--- src/rtl/spif_pkt_pkg.sv ---
// Shared defaults and output-register state type for the SPIF packet path.
package spif_pkt_pkg;

  localparam int unsigned PacketBitsDefault = 72;
  localparam int unsigned NumInputsDefault  = 4;

  typedef enum logic [0:0] {
    OutEmpty = 1'b0,
    OutFull  = 1'b1
  } out_state_e;

endpackage

--- src/rtl/rr_arbiter.sv ---
// Combinational round-robin grant: first valid requester at or above ptr, wrapping to 0.
module rr_arbiter
  import spif_pkt_pkg::*;
#(
  parameter int unsigned NUM_INPUTS = NumInputsDefault,
  localparam int unsigned PtrW = $clog2(NUM_INPUTS)
) (
  input  logic [NUM_INPUTS-1:0] vld,
  input  logic [PtrW-1:0]       ptr,
  output logic [NUM_INPUTS-1:0] grant,
  output logic [PtrW-1:0]       grant_idx,
  output logic                  any_vld
);

  logic [PtrW-1:0] j;

  always_comb begin
    grant     = '0;
    grant_idx = '0;
    any_vld   = 1'b0;
    j         = '0;
    for (int unsigned k = 0; k < NUM_INPUTS; k++) begin
      j = PtrW'((32'(ptr) + k) % NUM_INPUTS);
      if (!any_vld && vld[j]) begin
        any_vld   = 1'b1;
        grant[j]  = 1'b1;
        grant_idx = j;
      end
    end
  end

endmodule

--- src/rtl/pkt_arbiter.sv ---
// N-to-1 packet arbiter with a single output register, stall-timeout drop and
// delivered/dropped counters.
module pkt_arbiter
  import spif_pkt_pkg::*;
#(
  parameter int unsigned PACKET_BITS = PacketBitsDefault,
  parameter int unsigned NUM_INPUTS  = NumInputsDefault
) (
  input  logic                              clk,
  input  logic                              reset,
  input  logic [31:0]                       drop_wait_in,
  input  logic [NUM_INPUTS*PACKET_BITS-1:0] pkt_in_data_in,
  input  logic [NUM_INPUTS-1:0]             pkt_in_vld_in,
  output logic [NUM_INPUTS-1:0]             pkt_in_rdy_out,
  output logic [PACKET_BITS-1:0]            pkt_out_data_out,
  output logic                              pkt_out_vld_out,
  input  logic                              pkt_out_rdy_in,
  output logic [31:0]                       fwd_cnt_out,
  output logic [31:0]                       drop_cnt_out
);

  localparam int unsigned PtrW = $clog2(NUM_INPUTS);

  out_state_e             state_q, state_d;
  logic [PACKET_BITS-1:0] data_q, data_d;
  logic [PtrW-1:0]        ptr_q, ptr_d;
  logic [31:0]            wait_q, wait_d;
  logic [31:0]            fwd_q, fwd_d;
  logic [31:0]            drop_q, drop_d;

  logic [NUM_INPUTS-1:0]  grant;
  logic [PtrW-1:0]        grant_idx;
  logic                   any_vld;
  logic [PACKET_BITS-1:0] sel_data;
  logic                   full, deliver, drop_now, reg_free, accept;

  rr_arbiter #(
    .NUM_INPUTS(NUM_INPUTS)
  ) u_rr_arbiter (
    .vld      (pkt_in_vld_in),
    .ptr      (ptr_q),
    .grant    (grant),
    .grant_idx(grant_idx),
    .any_vld  (any_vld)
  );

  always_comb begin
    sel_data = '0;
    for (int unsigned i = 0; i < NUM_INPUTS; i++) begin
      if (grant[i]) sel_data = pkt_in_data_in[i*PACKET_BITS +: PACKET_BITS];
    end
  end

  // Delivery wins over timeout when both would fire in the same cycle.
  assign full     = (state_q == OutFull);
  assign deliver  = full && pkt_out_rdy_in;
  assign drop_now = full && !pkt_out_rdy_in && (drop_wait_in != 32'd0) &&
                    (wait_q == drop_wait_in - 32'd1);
  assign reg_free = !full || pkt_out_rdy_in || drop_now;
  assign accept   = !reset && reg_free && any_vld;

  assign pkt_in_rdy_out = accept ? grant : '0;

  always_comb begin
    state_d = state_q;
    data_d  = data_q;
    ptr_d   = ptr_q;
    wait_d  = wait_q;
    fwd_d   = fwd_q + {31'd0, deliver};
    drop_d  = drop_q + {31'd0, drop_now};
    if (accept) begin
      state_d = OutFull;
      data_d  = sel_data;
      ptr_d   = (grant_idx == PtrW'(NUM_INPUTS - 1)) ? '0 : grant_idx + PtrW'(1);
      wait_d  = '0;
    end else if (deliver || drop_now) begin
      state_d = OutEmpty;
      wait_d  = '0;
    end else if (full) begin
      wait_d  = wait_q + 32'd1;
    end
  end

  always_ff @(posedge clk) begin
    if (reset) begin
      state_q <= OutEmpty;
      data_q  <= '0;
      ptr_q   <= '0;
      wait_q  <= '0;
      fwd_q   <= '0;
      drop_q  <= '0;
    end else begin
      state_q <= state_d;
      data_q  <= data_d;
      ptr_q   <= ptr_d;
      wait_q  <= wait_d;
      fwd_q   <= fwd_d;
      drop_q  <= drop_d;
    end
  end

  assign pkt_out_vld_out  = full;
  assign pkt_out_data_out = data_q;
  assign fwd_cnt_out      = fwd_q;
  assign drop_cnt_out     = drop_q;

endmodule

--- config.mk ---
export PLATFORM = ihp-sg13g2
export DESIGN_NAME = pkt_arbiter
export DESIGN_NICKNAME = d
export VERILOG_FILES = /design/src/rtl/spif_pkt_pkg.sv /design/src/rtl/rr_arbiter.sv /design/src/rtl/pkt_arbiter.sv
export SDC_FILE = /design/constraint.sdc
export NUM_CORES = 1
export LEC_CHECK = 0
export BUFFER_PORTS_ARGS = -buffer_cell sg13g2_buf_4
export CORE_MARGIN = 25
export CORE_UTILIZATION = 40
export CTS_CLUSTER_DIAMETER = 50
export DETAILED_ROUTE_END_ITERATION = 12
export PLACE_DENSITY = 0.63
export SYNTH_ARGS = -nofsm -noshare
export SYNTH_HDL_FRONTEND = slang
export SYNTH_HIERARCHICAL = 1
export SYNTH_SLANG_ARGS = --single-unit
export TNS_END_PERCENT = 100
--- constraint.sdc ---
create_clock -name clk -period 4.82 [get_ports clk]
set_input_delay 1.205 -clock clk [delete_from_list [all_inputs] [get_ports clk]]
set_output_delay 1.205 -clock clk [all_outputs]
set_load 0.005 [all_outputs]
==> results of run 1 <==
==> final timing paths <==
kind	to	slack (ps)	cells after the start
worst min-delay path	pkt_out_data_out[58]	300	2
worst max-delay path	pkt_in_rdy_out[1]	180	11
worst max register to register	pkt_out_data_out[60]	1950	14
worst min register to register	pkt_out_data_out[58]	300	2
==> routing by layer <==
metal	share of wire	up-vias	GRT usage
Metal1	-	6485	-
Metal3	0.43	318	0.172
Metal5	0.000059	-	0
Metal4	0.035	2	0
Metal2	0.54	5806	0.292
==> state kept, by name, summed over array words and instances, names as in the netlist <==
name	cells
pkt_out_data_out	72
drop_cnt_out	32
fwd_cnt_out	32
wait_q	32
ptr_q	2
pkt_out_vld_out	1
==> cells by family after synthesis <==
logic type,count (synthesis),synth area share
other,1,0.000349
buffers and inverters,246,0.0833
DFF,171,0.402
xor gates and xnor gates,99,0.0690
AOI/OAI and AO/OA,249,0.149
muxes,5,0.00436
and+or+nand+nor,664,0.291
==> cell type report <==
| type | instances | area (µm²) |
|---|---|---|
| Fill cell | 2849 | 20400 |
| Multi-Input combinational cell | 1017 | 10700 |
| Sequential cell | 171 | 8380 |
| Timing Repair Buffer | 613 | 7840 |
| Clock buffer | 49 | 1500 |
| Tie cell | 171 | 1240 |
| Inverter | 112 | 611 |
| Clock inverter | 11 | 59.9 |
==> tightest hold or removal path: cells and delay by family, from the launching register on <==
| family | cells | cell delay, ps |
|---|---|---|
| buf+inv | 1 | 30 |
| compound gates | 1 | 60 |
| flops | 1 | 170 |
==> power by group through the flow <==
stage / Combinational [mW] / Clock [mW] / Sequential (mW)
CTS: 0.696 / 1.49 / 2.05
detailed placement: 0.693 / 0 / 2.07
global placement: 0.688 / 0 / 2.06
floorplan: 0.307 / 0 / 2.06
finish: 0.694 / 1.47 / 2.05
global route: 0.766 / 1.56 / 2.05
==> per-stage QoR <==
stage	instance area, µm²	power, mW
after floorplan	22000	2.37
after global placement	28800	2.75
after detailed placement	28800	2.76
after CTS	30300	4.24
after global routing	30300	4.38
final	30300	4.22
==> cells in the final DEF (no fill, tap or decap) <==
master	n
nor2b_1	14
buf_8	33
nand4_1	34
dfrbpq_1	171
nor3_1	164
tiehi	171
o21ai_1	43
buf_16	16
or2_2	1
buf_4	467
inv_2	1
a22oi_1	4
nor4_1	23
or4_1	6
a221oi_1	151
and4_1	21
xnor2_1	53
buf_1	146
nand2_1	52
nand2b_1	12
nor2_1	167
xor2_1	46
and3_1	3
a21o_1	5
and2_1	94
nand2b_2	1
or2_1	6
nand3b_1	4
or3_1	29
nor4_2	2
mux2_1	5
nor3_2	3
a21oi_1	46
inv_1	122
nand3_1	28
==> results.py, run 1 <==
metrics = {
    "sta": {
        "fmax_mhz": 215,
        "drv_fanout": 1,
        "worst_pin_slew_ps": 466,
        "period_minus_slack_ps": 4640,
        "finalSetupTns_ps": 0,
        "final_max_slew_viol_count": 0,
        "fin_skew_ps": 10.4,
        "finalWorstSetupSlack_ps": 177,
        "setup-violations-final": 0,
        "rsz0062_at_grt": "no",
        "finalCritPeriodShare": 0.963,
        "finalHoldViolations": 0,
        "relSlewSlack": 0.814,
        "timing.hold.ws_ps": 304,
    },
    "clocking": {
        "postCtsSetupBuffers": 0,
        "clock_sinks": 171,
        "clk_pin_slew_ps": 30,
        "clockRootBuffer": "buf_8",
        "ctsHoldBuffers": 0,
        "cts.repair.resized": 0,
        "cts_tree": "done",
        "htree_levels": 5,
        "cts_inserted_buffers": 49,
        "clk_latency_ps": 370,
        "clock_path_buffers": 3,
    },
    "finish": {
        "areaGrowthSynthToFinish_pct": 45.7,
        "layout-drive-gt1-share": 0.244,
        "fin_nets": 2462,
        "num_antenna_cells": 0,
        "finalNonFillerCells": 2144,
        "fin_util": 0.598,
    },
    "power_and_ir_drop": {
        "powerDensity_mw_per_mm2": 139,
        "power_frac_comb": 0.164,
        "switchingPower_uw": 865,
        "peakVddDrop_v": 0.00491,
        "p_seq_frac": 0.486,
        "clockPowerShare": 0.349,
        "p_int_mw": 3.35,
        "switching_share": 0.205,
        "power.leakage_nw": 1470,
    },
    "synth": {
        "synth_cell_type_count": 35,
        "synthTopCellsByCount": "171 x dfrbpq_1, 167 x nor2_1, 164 x nor3_1",
        "yosysWarnings": 4,
        "synthTopCellsByArea": "dfrbpq_1 40%, a221oi_1 11%, nor3_1 7.1%, nor2_1 5.8%, and2_1 4.1%",
        "synthesis.area_mm2": 0.0208,
        "ys_ff_latch": 171,
        "synth_cells": 1435,
        "synth_most_common_cell": "dfrbpq_1",
        "netlist.area_leader.share": 0.402,
        "syn-mean-instance-area_um2": 14.5,
        "ys.flop_type": "dfrbpq_1",
        "synth_top_area_cell": "dfrbpq_1",
        "seq_area_frac_synth": 0.402,
    },
    "floorplan": {
        "pin_count": 468,
        "die_area_mm2": 0.0773,
        "die_h_um": 278,
        "tap_cells": 0,
        "core_area_mm2": 0.0507,
        "initial_utilization": 0.410,
        "rows": 59,
        "fp.dieW_um": 278,
    },
    "worst_setup_path": {
        "cp-end-kind": "output port",
        "path_max_fanout": 5,
        "cp_top_family": "simple AND/OR/NAND/NOR gates",
        "worstReg2RegStart": "wait_q[1]",
        "crit_top_cell": "nand4_1",
        "cp.arrival_ps": 3440,
        "criticalPathCategory": "in -> out",
        "crit_start": "drop_wait_in[14]",
        "crit_chain": "buf_4, nor4_1, nand4_1, o21ai_1, and4_1, nand4_1, nor3_2, nand4_1, a21o_1, nor3_1, buf_4",
        "critPathLaunchType": "input port",
        "critPathBufInv": 2,
        "critPathRequiredTime_ps": 3620,
        "slowest_stage": "nand4_1",
        "slowest_delay_ps": 330,
    },
    "global_routing": {
        "overflow": 0,
        "grt.total_usage": 0.113,
        "grt_pass1_wl_um": 98100,
        "grt_max_degree": 17,
        "grt_pass1_vias": 12646,
        "antenna_found_initial": 0,
    },
    "hold_path": {
        "holdCritPathClass": "reg -> reg",
        "holdCritStartpoint": "pkt_out_data_out[58]",
    },
    "detailed_routing": {
        "route.metal4.wl_um": 2400,
        "drcViolationCount": 0,
        "routed_wl_um": 68100,
        "wl_per_cell_um": 31.8,
        "first_pass_iters": 4,
        "wl_metal2_um": 36500,
        "postRouteAntennaNets": 0,
        "vias": 12611,
        "via_per_inst": 5.88,
        "drt_iter0_drc": 949,
        "dr_wl_metal3_um": 29200,
    },
    "status": {
        "failed_checks": "max-fanout violations",
        "status": "finished, violations left",
    },
    "placed_design": {
        "dp.cells": 2084,
        "gp_congestion": 0.639,
        "io_buffers": 467,
        "pre_cts_ws_ps": 256,
        "hpwl_um": 59000,
    },
    "flow_run": {
        "max-cap-violations": 0,
    },
}
No activity file was read; power rests on OpenSTA's default activity.
==> run 2: changes to the inputs <==
--- a/config.mk
+++ b/config.mk
@@ -11,6 +11,7 @@
 export CTS_CLUSTER_DIAMETER = 50
 export DETAILED_ROUTE_END_ITERATION = 12
 export PLACE_DENSITY = 0.63
+export REMOVE_ABC_BUFFERS = 1
 export SYNTH_ARGS = -nofsm -noshare
 export SYNTH_HDL_FRONTEND = slang
 export SYNTH_HIERARCHICAL = 1
==> run 2 against run 1 <==
- the run still ends with max-fanout violations unresolved
- first-iteration DRC count down 1.3%
- sequential cell count unchanged
- clock-buffer cell count unchanged
- sequential share of layout area hardly changed
- critical endpoint is now pkt_in_rdy_out[0]
- largest power group unchanged
==> results.py, run 2 (synthesis gave the netlist of run 1 again) <==
metrics = {
    "power_and_ir_drop": {
        "power.leakage_nw": 1480,
        "p_int_mw": 3.35,
        "clockPowerShare": 0.349,
        "p_seq_frac": 0.485,
        "switchingPower_uw": 874,
        "switching_share": 0.207,
        "power_frac_comb": 0.167,
        "peakVddDrop_v": 0.00364,
        "powerDensity_mw_per_mm2": 139,
    },
    "worst_setup_path": {
        "slowest_stage": "nand4_1",
        "crit_top_cell": "nand4_1",
        "cp.arrival_ps": 3430,
        "critPathBufInv": 3,
        "criticalPathCategory": "in -> out",
        "slowest_delay_ps": 310,
        "critPathRequiredTime_ps": 3620,
        "crit_chain": "buf_4, nor4_1, nand4_1, o21ai_1, and4_1, nand4_1, nor3_2, nand4_1, a21o_1, buf_1, nor3_1, buf_4",
        "critPathLaunchType": "input port",
        "cp-end-kind": "output port",
        "path_max_fanout": 6,
        "cp_top_family": "simple AND/OR/NAND/NOR gates",
    },
    "global_routing": {
        "antenna_found_initial": 0,
        "overflow": 0,
        "grt_max_degree": 17,
        "grt_pass1_wl_um": 98600,
        "grt_pass1_vias": 12831,
        "grt.total_usage": 0.114,
    },
    "finish": {
        "areaGrowthSynthToFinish_pct": 45.8,
        "final_cell_mix": "467 x buf_4, 171 x dfrbpq_1, 171 x tiehi",
        "n_fill_cell": 2832,
        "layout_commonest_cell": "buf_4",
        "num_antenna_cells": 0,
        "fin_nets": 2465,
        "layout-drive-gt1-share": 0.245,
        "multiInputGateArea_mm2": 0.0107,
        "largest_reg_flops": 72,
        "ff_latch_area_mm2": 0.00838,
    },
    "floorplan": {
        "tap_cells": 0,
        "die_h_um": 278,
        "core_area_mm2": 0.0507,
        "fp.dieW_um": 278,
        "die_area_mm2": 0.0773,
        "rows": 59,
        "pin_count": 468,
        "initial_utilization": 0.410,
    },
    "placed_design": {
        "gp_congestion": 0.638,
        "pre_cts_ws_ps": 195,
        "hpwl_um": 59000,
        "io_buffers": 467,
    },
    "sta": {
        "period_minus_slack_ps": 4640,
        "setup-violations-final": 0,
        "timing.hold.ws_ps": 307,
        "worst_pin_slew_ps": 521,
        "finalHoldViolations": 0,
        "relSlewSlack": 0.792,
        "drv_fanout": 1,
        "finalCritPeriodShare": 0.962,
        "fin_skew_ps": 9.27,
        "final_max_slew_viol_count": 0,
        "rsz0062_at_grt": "no",
        "finalWorstSetupSlack_ps": 183,
        "fmax_mhz": 216,
    },
    "flow_run": {
        "max-cap-violations": 0,
    },
    "clocking": {
        "cts_tree": "done",
        "clk_pin_slew_ps": 30,
        "cts_inserted_buffers": 49,
        "clock_path_buffers": 3,
        "clk_latency_ps": 370,
        "cts.repair.resized": 0,
        "clock_sinks": 171,
        "clockRootBuffer": "buf_8",
        "ctsHoldBuffers": 0,
        "postCtsSetupBuffers": 0,
        "htree_levels": 5,
    },
    "status": {
        "status": "finished, violations left",
        "failed_checks": "max-fanout violations",
    },
    "detailed_routing": {
        "via_per_inst": 5.83,
        "first_pass_iters": 4,
        "wl_per_cell_um": 31.6,
        "routed_wl_um": 67900,
        "drcViolationCount": 0,
        "drt_iter0_drc": 937,
        "postRouteAntennaNets": 0,
        "vias": 12518,
    },
    "hold_path": {
        "holdCritPathClass": "reg -> reg",
    },
}
## run 2: cell count changes in the layout (fill, tap and decap cells not counted)
cell   delta
buf_2     +2
buf_1     +1
## run 2: metrics by stage
step	utilization	area, µm²	cells	power, mW	TNS, ps
after floorplan	-	20900	1471	2.36	-68620
after global placement	0.567	28800	2087	2.76	0
after detailed placement	0.567	28800	2087	2.77	0
after CTS	0.598	30400	2147	4.25	0
after global routing	0.598	30400	2147	4.39	0
final	0.598	30400	2147	4.23	0
## run 2: worst paths after layout
kind / startpoint / endpoint / slack, ps / cells after the start
setup / recovery: drop_wait_in[14] / pkt_in_rdy_out[0] / 180 / 12
hold / removal: pkt_out_data_out[33] / pkt_out_data_out[33] / 310 / 2
setup reg to reg: wait_q[22] / pkt_out_data_out[66] / 1960 / 14
hold reg to reg: pkt_out_data_out[33] / pkt_out_data_out[33] / 310 / 2
## run 2: final cells by class
| type | instances | area share |
|---|---|---|
| clock buffer | 49 | 0.0496 |
| clock inverter | 11 | 0.00197 |
| inverter | 112 | 0.0201 |
| multi-input combinational | 1017 | 0.352 |
| sequential | 171 | 0.276 |
| tie | 171 | 0.0409 |
| timing repair buffer | 616 | 0.259 |
## run 2: worst register-to-register path: cells and delay by family (launching register included)
family | cells | stage delay (ps)
simple gates | 5 | 900
buf+inv | 5 | 820
compound gates | 3 | 560
flops | 1 | 240
xor+xnor | 1 | 180
## run 2: power by group through the flow
stage / Combinational [mW] / Sequential (mW) / Clock, mW
after floorplan: 0.298 / 2.06 / 0
after detailed placement: 0.703 / 2.06 / 0
after global placement: 0.701 / 2.06 / 0
after CTS: 0.705 / 2.05 / 1.49
final: 0.705 / 2.05 / 1.47
after global routing: 0.775 / 2.05 / 1.56
## run 2: metal layers
| metal | up-vias | global-route usage | wire length [µm] |
|---|---|---|---|
| Metal5 | - | 0 | 0 |
| Metal4 | 0 | 0.00283 | 2330 |
| Metal3 | 265 | 0.178 | 29700 |
| Metal2 | 5788 | 0.285 | 36000 |
| Metal1 | 6465 | - | - |
==> run 3: changes to the inputs <==
--- a/config.mk
+++ b/config.mk
@@ -10,6 +10,7 @@
 export CORE_UTILIZATION = 40
 export CTS_CLUSTER_DIAMETER = 50
 export DETAILED_ROUTE_END_ITERATION = 12
+export GPL_TIMING_DRIVEN = 0
 export PLACE_DENSITY = 0.63
 export REMOVE_ABC_BUFFERS = 1
 export SYNTH_ARGS = -nofsm -noshare
==> run 3 against run 2 <==
- the run still ends with max-fanout violations unresolved
- combinational power increased by 1%
- fmax decreased by 1.5%
- first-iteration DRC count decreased by 13%
- worst hold slack got worse by 4.2 ps
- die area unchanged
- clock power about the same
- sequential share of layout area decreased by 0.22 points
- design area increased by 0.79%
- routed wire length increased by 6.9%
- critical path type unchanged
- largest cell class unchanged
- highest routed layer is now Metal5
==> results.py, run 3 (synthesis gave the netlist of run 1 again) <==
metrics = {
    "worst_setup_path": {
        "cp-end-kind": "output port",
        "critPathRequiredTime_ps": 3620,
        "cp.arrival_ps": 3500,
        "critPathLaunchType": "input port",
        "r2r_setup_slack_ps": 2220,
        "criticalPathCategory": "in -> out",
        "path_max_fanout": 8,
    },
    "clocking": {
        "htree_levels": 5,
        "clock_path_buffers": 3,
        "cts_inserted_buffers": 49,
        "cts_tree": "done",
        "clk_latency_ps": 380,
        "clockRootBuffer": "buf_8",
        "clk_pin_slew_ps": 30,
        "clock_sinks": 171,
    },
    "sta": {
        "finalCritPeriodShare": 0.977,
        "period_minus_slack_ps": 4710,
        "final_max_slew_viol_count": 0,
        "relSlewSlack": 0.825,
        "drv_fanout": 1,
        "rsz0062_at_grt": "yes",
        "finalHoldViolations": 0,
        "worst_pin_slew_ps": 439,
        "fin_skew_ps": 11.4,
        "fmax_mhz": 212,
        "setup-violations-final": 0,
    },
    "finish": {
        "layout-drive-gt1-share": 0.247,
        "largest_reg_flops": 72,
        "num_antenna_cells": 0,
        "final_cell_mix": "468 x buf_4, 171 x dfrbpq_1, 171 x tiehi",
        "layout_commonest_cell": "buf_4",
        "areaGrowthSynthToFinish_pct": 47.0,
        "fin_util": 0.603,
        "fin_nets": 2490,
    },
    "placed_design": {
        "io_buffers": 467,
        "gp_congestion": 0.646,
        "hpwl_um": 61900,
    },
    "floorplan": {
        "rows": 59,
        "core_area_mm2": 0.0507,
        "die_h_um": 278,
        "initial_utilization": 0.410,
        "pin_count": 468,
        "tap_cells": 0,
        "fp.dieW_um": 278,
        "die_area_mm2": 0.0773,
    },
    "power_and_ir_drop": {
        "power_frac_comb": 0.168,
        "switching_share": 0.210,
        "power.leakage_nw": 1460,
        "p_seq_frac": 0.482,
        "p_int_mw": 3.36,
        "power_mw": 4.25,
        "peakVddDrop_v": 0.00575,
        "switchingPower_uw": 892,
        "powerDensity_mw_per_mm2": 139,
        "clockPowerShare": 0.350,
    },
    "global_routing": {
        "grt_max_degree": 17,
        "antenna_found_initial": 0,
        "grt_pass1_wl_um": 105000,
        "overflow": 0,
        "grt.total_usage": 0.121,
        "grt_pass1_vias": 13094,
    },
    "detailed_routing": {
        "via_per_inst": 5.95,
        "drt_iter0_drc": 811,
        "routed_wl_um": 72600,
        "vias": 12922,
        "first_pass_iters": 4,
        "postRouteAntennaNets": 0,
        "wl_per_cell_um": 33.4,
        "drcViolationCount": 0,
    },
    "flow_run": {
        "max-cap-violations": 0,
    },
    "hold_path": {
        "holdCritPathClass": "reg -> reg",
    },
    "status": {
        "failed_checks": "max-fanout violations",
        "status": "finished, violations left",
    },
}
run 3: metrics by stage:
step | hold slack [ps] | setup WS, ps | instance area [µm²] | std cells | setup TNS, ps
6_report | 303 | 112 | 30600 | 2172 | 0
5_1_grt | 316 | -23.7 | 30600 | 2172 | -42.3
4_1_cts | 303 | 28.0 | 30500 | 2165 | 0
3_5_place_dp | 295 | -425 | 28900 | 2098 | -1290
2_1_floorplan | 282 | -937 | 20900 | 1471 | -68620
3_3_place_gp | 298 | -4650 | 27700 | 1938 | -338320
run 3: layer usage:
metal,up-vias,wire (µm),track usage
Metal1,6530,-,-
Metal2,6045,38000,0.302
Metal3,345,31300,0.187
Metal4,2,3260,0.00717
Metal5,-,1,0
run 3: final timing paths:
check,from,endpoint,cells past startpoint
max,drop_wait_in[7],pkt_in_rdy_out[3],17
min,pkt_out_data_out[48],pkt_out_data_out[48],2
max reg2reg,ptr_q[0],pkt_out_data_out[16],14
min reg2reg,pkt_out_data_out[48],pkt_out_data_out[48],2
run 3: critical path, stage by stage:
cell and delay [ps]:
buf_4 70, nor4_2 200, nand4_1 140, buf_2 110
o21ai_1 140, and4_1 170, nand4_1 170, nor3_2 140
nand4_1 130, buf_2 120, a21o_1 120, buf_1 110
buf_2 140, buf_1 140, buf_4 130, nor3_1 110
buf_4 130
run 3: power by group through the flow:
stage	registers, mW	clock network, mW	logic, mW
final	2.05	1.49	0.714
after global routing	2.05	1.57	0.781
after CTS	2.05	1.50	0.710
after detailed placement	2.06	0	0.707
after global placement	2.06	0	0.722
after floorplan	2.06	0	0.298
run 3: final cells by class:
type | instances | area, µm²
sequential | 171 | 8380
inverter | 112 | 611
timing repair buffer | 641 | 8060
clock buffer | 49 | 1500
fill | 2811 | 20100
tie | 171 | 1240
clock inverter | 11 | 59.9
multi-input combinational | 1017 | 10700
run 3: timing repair:
action / in CTS / in global routing
resized for setup: 3 / 8
setup buffers: 7 / 7
setup endpoints to repair: 4 / 4
hold buffers: 0 / 0
pin swaps: 4 / 8
